--- config.mk ---
export PLATFORM = asap7
export DESIGN_NAME = spr_core_ctrl
export DESIGN_NICKNAME = d
export VERILOG_FILES = /design/src/rtl/spr_pkg.sv /design/src/rtl/spr_sync_delay.sv /design/src/rtl/spr_core_ctrl.sv
export SDC_FILE = /design/constraint.sdc
export NUM_CORES = 1
export LEC_CHECK = 0
export BUFFER_PORTS_ARGS = -buffer_cell BUFx2_ASAP7_75t_R
export CAP_MARGIN = 20
export CORE_AREA = 2 2 12.7 12.9
export CORNER = TC
export CTS_CLUSTER_SIZE = 8
export DETAILED_ROUTE_END_ITERATION = 6
export DIE_AREA = 0 0 14.7 14.9
export RECOVER_POWER = 25
export SETUP_SLACK_MARGIN = 50.0
export SLEW_MARGIN = 20
export SYNTH_ARGS = -nofsm -noshare
export SYNTH_HDL_FRONTEND = slang
export SYNTH_SLANG_ARGS = --single-unit
--- constraint.sdc ---
# times in ps, capacitances in fF
create_clock -name clk -period 390 [get_ports clk]
set_clock_uncertainty 10 [all_clocks]
set_input_delay 39 -clock clk [delete_from_list [all_inputs] [get_ports clk]]
set_output_delay 39 -clock clk [all_outputs]
set_load 5 [all_outputs]
--- src/rtl/spr_pkg.sv ---
// Shared types and defaults for the SPR core timing controller.
package spr_pkg;

  typedef enum logic [1:0] {
    S_SYNC  = 2'd0,
    S_IDLE  = 2'd1,
    S_FRAME = 2'd2,
    S_LINE  = 2'd3
  } spr_state_e;

  localparam int XW_DEF       = 12;
  localparam int YW_DEF       = 12;
  localparam int CORE_LAT_DEF = 2;
  localparam int H_MAX_DEF    = 4095;
  localparam int SYNC_W       = 3;

endpackage

--- src/rtl/spr_sync_delay.sv ---
// Fixed-depth shift register that carries the sync bundle alongside the core pipeline.
module spr_sync_delay
  import spr_pkg::*;
#(
  parameter int W     = SYNC_W,
  parameter int DEPTH = CORE_LAT_DEF
) (
  input  logic         clk,
  input  logic         rst_n,
  input  logic [W-1:0] d_i,
  output logic [W-1:0] q_o
);

  logic [W-1:0] stage_q [DEPTH];

  always_ff @(posedge clk or negedge rst_n) begin
    if (!rst_n) begin
      for (int i = 0; i < DEPTH; i++) stage_q[i] <= '0;
    end else begin
      stage_q[0] <= d_i;
      for (int i = 1; i < DEPTH; i++) stage_q[i] <= stage_q[i-1];
    end
  end

  assign q_o = stage_q[DEPTH-1];

endmodule

--- src/rtl/spr_core_ctrl.sv ---
// Timing/sequencing controller for the SPR cores: frame FSM, config shadowing,
// pixel/line counters, line-width checks and latency-matched output sync.
module spr_core_ctrl
  import spr_pkg::*;
#(
  parameter int XW       = XW_DEF,
  parameter int YW       = YW_DEF,
  parameter int CORE_LAT = CORE_LAT_DEF,
  parameter int H_MAX    = H_MAX_DEF
) (
  input  logic          clk,
  input  logic          rst_n,
  input  logic          i_hs,
  input  logic          i_vs,
  input  logic          cfg_sep_case,
  input  logic          cfg_core_en,
  input  logic          err_clr,
  output logic          spr_sep_case,
  output logic          core_en,
  output logic [XW-1:0] x_cnt,
  output logic [YW-1:0] y_cnt,
  output logic          o_hs,
  output logic          o_vs,
  output logic          o_de,
  output logic          frame_done,
  output logic [YW-1:0] lines_last,
  output logic          err_hlong,
  output logic          err_width
);

  localparam logic [XW-1:0] H_LAST = XW'(H_MAX - 1);

  spr_state_e    state_q, state_d;
  logic          sep_q, sep_d, en_q, en_d;
  logic [XW-1:0] x_q, x_d, x_cur, line_len, ref_q, ref_d;
  logic          ref_vld_q, ref_vld_d;
  logic [YW-1:0] y_q, y_d, lines_q, lines_d;
  logic          done_q, done_d, err_h_q, err_h_d, err_w_q, err_w_d, width_set;
  logic          leave_idle, in_frame, pix_act, line_end, frame_end, shadow_en;
  logic [SYNC_W-1:0] sync_in, sync_out;

  always_ff @(posedge clk or negedge rst_n) begin
    if (!rst_n) state_q <= S_SYNC;
    else        state_q <= state_d;
  end

  // Loss of i_vs always wins over i_hs activity.
  always_comb begin
    state_d = state_q;
    case (state_q)
      S_SYNC:  if (!i_vs) state_d = S_IDLE;
      S_IDLE:  if (i_vs) state_d = i_hs ? S_LINE : S_FRAME;
      S_FRAME: if (!i_vs) state_d = S_IDLE; else if (i_hs) state_d = S_LINE;
      S_LINE:  if (!i_vs) state_d = S_IDLE; else if (!i_hs) state_d = S_FRAME;
      default: state_d = S_SYNC;
    endcase
  end

  // On the frame-start cycle the live cfg is used so the first pixel already sees it.
  always_comb begin
    leave_idle   = (state_q == S_IDLE) && (state_d != S_IDLE);
    in_frame     = (state_q == S_FRAME) || (state_q == S_LINE);
    pix_act      = (state_d == S_LINE);
    line_end     = (state_q == S_LINE) && (state_d != S_LINE);
    frame_end    = in_frame && (state_d == S_IDLE);
    shadow_en    = leave_idle ? cfg_core_en  : en_q;
    spr_sep_case = leave_idle ? cfg_sep_case : sep_q;
    core_en      = i_hs & i_vs & shadow_en & pix_act;
  end

  always_comb begin
    x_cur = '0;
    if (state_q == S_LINE) x_cur = (x_q == H_LAST) ? x_q : x_q + XW'(1);
    x_cnt    = pix_act ? x_cur : x_q;
    line_len = x_q + XW'(1);
  end

  always_comb begin
    x_d       = pix_act ? x_cur : x_q;
    sep_d     = spr_sep_case;
    en_d      = shadow_en;
    y_d       = y_q;
    ref_d     = ref_q;
    ref_vld_d = ref_vld_q;
    width_set = 1'b0;
    if (line_end) begin
      y_d = y_q + YW'(1);
      if (!ref_vld_q) begin
        ref_d     = line_len;
        ref_vld_d = 1'b1;
      end else if (line_len != ref_q) begin
        width_set = 1'b1;
      end
    end
    if (leave_idle || frame_end) begin
      y_d       = '0;
      ref_vld_d = 1'b0;
    end
    done_d  = frame_end;
    lines_d = frame_end ? (y_q + YW'(line_end)) : lines_q;
    err_h_d = (pix_act && (x_cur == H_LAST)) | (err_h_q & ~err_clr);
    err_w_d = width_set | (err_w_q & ~err_clr);
  end

  always_ff @(posedge clk or negedge rst_n) begin
    if (!rst_n) begin
      x_q       <= '0;
      y_q       <= '0;
      ref_q     <= '0;
      ref_vld_q <= 1'b0;
      sep_q     <= 1'b0;
      en_q      <= 1'b0;
      lines_q   <= '0;
      done_q    <= 1'b0;
      err_h_q   <= 1'b0;
      err_w_q   <= 1'b0;
    end else begin
      x_q       <= x_d;
      y_q       <= y_d;
      ref_q     <= ref_d;
      ref_vld_q <= ref_vld_d;
      sep_q     <= sep_d;
      en_q      <= en_d;
      lines_q   <= lines_d;
      done_q    <= done_d;
      err_h_q   <= err_h_d;
      err_w_q   <= err_w_d;
    end
  end

  assign y_cnt      = y_q;
  assign lines_last = lines_q;
  assign frame_done = done_q;
  assign err_hlong  = err_h_q;
  assign err_width  = err_w_q;

  assign sync_in = {i_hs, i_vs, i_hs & i_vs};

  spr_sync_delay #(
    .W     (SYNC_W),
    .DEPTH (CORE_LAT)
  ) u_sync_delay (
    .clk   (clk),
    .rst_n (rst_n),
    .d_i   (sync_in),
    .q_o   (sync_out)
  );

  assign {o_hs, o_vs, o_de} = sync_out;

endmodule

After elaboration in Yosys (flattened, before gate mapping)
Cells that the tools add are included.
- logic and storage cells: 64
- output and inout bits: 44
- register bits: 62
- input port bits: 7
- equality and inequality tests: 10
- bitwise operators: 9
- add/sub/neg operators: 3
- reduce and logical (&&, ||, !) cells: 9
- mux-type cells: 20
- operators with widths (kind ; count):
    $mux 12 ; 5
    $add 12x1->12 const B ; 2
    $eq 12x12->1 const B ; 2
    $add 12x1->12 ; 1
    $mux 2 ; 6
    $ne 12x12->1 ; 1
    $mux 1 ; 8
    $pmux 2 s4 ; 1
    $eq 2x2->1 const B ; 3
    $and 1x1->1 ; 5
    $eq 2x1->1 const B ; 2
    $logic_and 1x1->1 ; 4
    $logic_not 2->1 ; 1
    $logic_or 1x1->1 ; 2
    $ne 2x1->1 const B ; 1
    $ne 2x2->1 const B ; 1
    $not 1->1 ; 2
    $or 1x1->1 ; 2
    $reduce_and 2->1 ; 1
    $reduce_bool 2->1 ; 1

Depth between registers and ports, before layout
- depth in word-level cells: 8
- gate-level depth with buffers: 8
- gate-level depth less buffers: 6

By module
A second synthesis with hierarchy kept.
- cell total of the unflattened synthesis: 338
- area, all modules: 49.266 um^2
- by module, submodules not included (module ; area each (um^2) ; instances ; cells an instance):
    spr_core_ctrl ; 46.292 ; 1 ; 322
    spr_sync_delay ; 2.974 ; 1 ; 16

Worst setup path before layout
OpenSTA, ideal clock, no wires.
- kind: register -> register
- start point: register state_q[0]
- end point: register y_q[11], in the netlist y_cnt[11]
- stages on the path, launching flop included: 7
- clock period less this slack: 335.3 ps
- setup slack: 54.7 ps
- buffers on the path: 0
- data arrival time: 306.5 ps
- data required time: 361.2 ps
- cell sequence: DFFASRHQNx1 > AO211x2 > OR5x1 > OR4x1 > OR4x1 > XNOR2x1 > AND2x2
- word-level cells in the longest chain between the ends: 7
- elaborated cells between the ends (all ways): 21
- classes of those cells: 6 x eq/ne; 8 x mux; 7 x reduce/logical
- ends and longest elaborated chain (item ; RTL line ; source):
    start, declared ; spr_core_ctrl.sv:33 ; spr_state_e state_q, state_d;
    start signal, assigned ; spr_core_ctrl.sv:44 ; else state_q <= state_d;
    $mux 2 (on tied branches) (2 in series) ; spr_core_ctrl.sv:54, spr_core_ctrl.sv:53 ;
    $pmux 2 s4 ; spr_core_ctrl.sv:50 ; case (state_q)
    $ne 2x1->1 or $eq 2x1->1 (tied branches) ; spr_core_ctrl.sv:61, spr_core_ctrl.sv:65 ;
    $logic_and 1x1->1 (on tied branches) ; spr_core_ctrl.sv:61, spr_core_ctrl.sv:65 ;
    $logic_or 1x1->1 ; spr_core_ctrl.sv:95 ; if (leave_idle || frame_end) begin
    $mux 12 or $reduce_bool 2->1 (tied branches) ; n/a ;
    end signal, assigned ; spr_core_ctrl.sv:119 ; y_q <= y_d;
    end, declared ; spr_core_ctrl.sv:37 ; logic [YW-1:0] y_q, y_d, lines_q, lines_d;
Parallel ways exist; a longest one is shown, timed or not.
A chain may end at the register's enable or synchronous reset.

Final worst setup path
- start point: register x_q[1]
- end point: output x_cnt[11]
- word-level cells in the longest chain between the ends: 4
- elaborated cells between the ends (all ways): 5
- classes of those cells: 1 x add/sub; 1 x eq/ne; 3 x mux
- ends and longest elaborated chain (item ; RTL line ; source):
    start, declared ; spr_core_ctrl.sv:35 ; logic [XW-1:0] x_q, x_d, x_cur, line_len, ref_q, ref_d;
    start signal, assigned ; spr_core_ctrl.sv:107 ; x_q <= '0;
    start signal, assigned ; spr_core_ctrl.sv:118 ; x_q <= x_d;
    $add 12x1->12 or $eq 12x12->1 (tied branches) ; spr_core_ctrl.sv:73 ; if (state_q == S_LINE) x_cur = (x_q == H_LAST) ? x_q : x_q + XW'(1);
    $mux 12 * (2 in series) ; spr_core_ctrl.sv:73 ;
    $mux 12 * ; n/a ;
    end, declared ; spr_core_ctrl.sv:20 ; output logic [XW-1:0] x_cnt,
Mark *: on every way between the ends. The rest lies on a longest branch, timed or not.

==> flow_summary.toml <==
[global_routing]
grt_max_degree = 63
gr-total-overflow = 0
grt_pass1_wl_mm = 1.53
grt_usage_pct = 5.40
grt_pass1_vias = 2956

[drt]
drt_wl_total_um = 972
dr.pass1.iters = 3
m2_length_um = 374
wl_per_cell_um = 1.75
vias = 3259
wl_m3_um = 485
vias_per_cell = 5.85
route.detailed.drc = 0
antenna_left = 0
route.m4.wl_um = 78
drt_iter0_markers = 46
top_layer = "M5"

[yosys]
netlist_area_um2 = 46.4
synth_warnings = 1
ys_ff_latch = 62
synth_flop_cell = "DFFASRHQNx1"
synthTopCellsByArea = "DFFASRHQNx1, XNOR2x2, NOR2x1"
synthArstFlopShare_pct = 100
synth_cell_types = 27
postSynthCellCount = 304
avgSynthCellArea_um2 = 0.153
seq_area_frac_synth_pct = 50.6
synth_top_area_share_pct = 50.6
yosys.area.top_type = "DFFASRHQNx1"

[setup_path]
crit_buf_inv = 3
cp-end-kind = "primary output"
r2r_slack_ps = 39
crit_family = "buffers and inverters"
cpPeakStageDelay_ps = 71
crit_arrival_ps = 323
worstPathRequired_ps = 341
worstSetupPathType = "reg -> out"
crit_path_frequent_cell = "BUFx3"
cp-start-kind = "flip-flop"
path_max_fanout = 6
reg2reg_depth = 9
crit_start = "x_q[1]"
r2r-start = "x_q[1]"
path_cells = "BUFx3 > OR4x2 > BUFx3 > NOR3x1 > XOR2x2 > OAI22x1 > BUFx3"
crit_slowest_cell = "DFFASRHQNx1"
r2r-end = "err_hlong"

[pwr]
vdd_drop_max_mv = 4.84
p_sw_w = 0.000150
power_frac_seq_pct = 35.0
clockPowerShare_pct = 31.9
p_sw_share_pct = 33.4
combPwrFrac_pct = 33.1
power_leakage_nw = 52.2
power_density_mw_per_mm2 = 7220
intPower_w = 0.000299

[timing]
tns_ps = 0
fin_ws_ps = 17.6
setup_viol_count_final = 0
slew_headroom_pct = 8.79
fmax_mhz = 2690
min_period_over_period_pct = 95.5
rsz0062_at_grt = "yes"
hold_ws_ps = 9.22
period_minus_slack_ps = 372
hold_viol_final = 0
worst_slew_pin_slew_ps = 292
final_max_slew_viol_count = 0

[min_path]
hold_end = "sep_q"
min_path_type = "in -> reg"
hold_path_startpoint = "cfg_sep_case"
hold_path_depth = 3

[place]
place.gp.congestion = 0.555
dp_hpwl_um = 691
io_buffers = 50
dp_slack_ps = 48.0

[floorplanning]
dieWidth_um = 14.7
pin_count = 51
die-height_um = 14.9
rows = 39
die-area_um2 = 219
fp.coreArea_um2 = 112
initial_core_util_pct = 41.4

[cts]
htreeDepth = 3
clk_latency_ps = 61
cts_tree = "built"
clock-sinks = 62
clockRootBuffer = "BUFx4"
cts_buffers = 9
path_clk_slew_ps = 20
clockBufferDepth = 2

[layout]
areaGrowthSynthToFinish_pct = 33.8
postLayoutCoreUtil_pct = 55.4
fin_nets = 483
num_antenna_cells = 0
drive_gt1_share_pct = 41.8
layout.filler_cells = 603

[flow_run]
maxCapViolCount = 0

[outcome]
status = "finished, final reports clean"
## metrics by stage
step	cells	cell area [um^2]	power [W]
6_report	557	62.1	0.000448
2_1_floorplan	365	49.1	0.000255
5_1_grt	557	62.1	0.000465
3_5_place_dp	489	54.8	0.000280
4_1_cts	536	59.7	0.000436
3_3_place_gp	489	54.8	0.000280
## kinds of logic after synthesis
| family | after synthesis | synth area share (%) |
|---|---|---|
| buffers and inverters | 58 | 6.53 |
| other | 1 | 0.0942 |
| XOR/XNOR | 31 | 10.8 |
| AND/OR/NAND/NOR | 93 | 18.2 |
| flip-flops | 62 | 50.6 |
| AO/OA/AOI/OAI | 59 | 13.8 |
## cell usage in the layout (no fill, tap or decap), types with 2 or more instances in the layout
cell         instances
AND2x2              14
TIEHIx1             62
DFFASRHQNx1         62
NOR2x1              25
XNOR2x1              2
BUFx3               61
NAND2x1              6
AO21x1              23
AND3x1               5
OA21x2              10
OAI21x1             12
OR2x2                9
OR3x1               15
BUFx4                9
NAND2x2              2
BUFx8                3
INVx1               43
AO32x1               3
BUFx6f               7
AND5x1               2
OR5x1                3
OR4x1                6
BUFx2               47
OAI22x1              6
XNOR2x2             24
XOR2x2               5
AOI21x1              3
## registers in the layout (all words and copies together) (netlist names)
signal,count
state_q,2
u_sync_delay.stage_q,3
frame_done,1
u_sync_delay.q_o,3
err_width,1
ref_q,12
en_q,1
sep_q,1
x_q,12
y_cnt,12
ref_vld_q,1
err_hlong,1
lines_last,12
## repair_timing
| action | in CTS | in global routing |
|---|---|---|
| setup endpoints to repair | 16 | 19 |
| hold endpoints to repair | 8 | 0 |
| setup buffers | 25 | 21 |
| gates resized for setup | 19 | 13 |
| hold buffers | 8 | 0 |
| pin swaps | 15 | 32 |
## cell type report
class	count	area (um^2)	share of cell area, %
Timing Repair Buffer	114	9.71	15.6
Tie cell	62	2.71	4.37
Inverter	44	1.94	3.12
Clock buffer	14	1.72	2.77
Sequential cell	62	23.5	37.8
Tap cell	78	2.27	3.66
Multi-Input combinational cell	183	20.3	32.6
## power groups by stage
stage               clock, W  sequential [W]  combinational, W
finish              0.000143        0.000157          0.000148
global route        0.000151        0.000158          0.000155
CTS                 0.000145        0.000157          0.000134
detailed placement         0        0.000162          0.000118
global placement           0        0.000162          0.000118
floorplan                  0        0.000158         0.0000969
## worst min-delay path, stage by stage
cell    delay, ps
BUFx2          15
BUFx2          17
OA21x2         24
## cells in the mapped netlist, types with 2 or more instances
library cell and instances:
DFFASRHQNx1 62, INVx1 44, NOR2x1 25, XNOR2x2 24, AO21x1 23, OR3x1 16
AND2x2 15, BUFx2 12, OAI21x1 12, OA21x2 10, OR2x2 10, NAND2x1 8
OR4x1 7, AND3x1 6, OAI22x1 6, XOR2x2 5, AO32x1 3, AOI21x1 3
OR5x1 3, AND5x1 2, XNOR2x1 2
## worst max-delay path by stage
stage | end | slack, ps | cells after the start
after detailed placement | lines_last[11] | 48 | 6
after global placement | x_cnt[7] | 50 | 6
after global routing | x_cnt[10] | 4 | 6
after CTS | x_cnt[10] | 18 | 6
after floorplan | y_cnt[11] | 55 | 6
final | x_cnt[11] | 18 | 7
## layer usage
layer | vias to the layer above | track usage [%]
M5 | 0 | 1.99
M3 | 156 | 10.5
M7 | - | 0
M6 | 0 | 0
M1 | 1258 | -
M2 | 1798 | 11.8
M4 | 47 | 2.13
No activity file was read; power rests on OpenSTA's default activity.
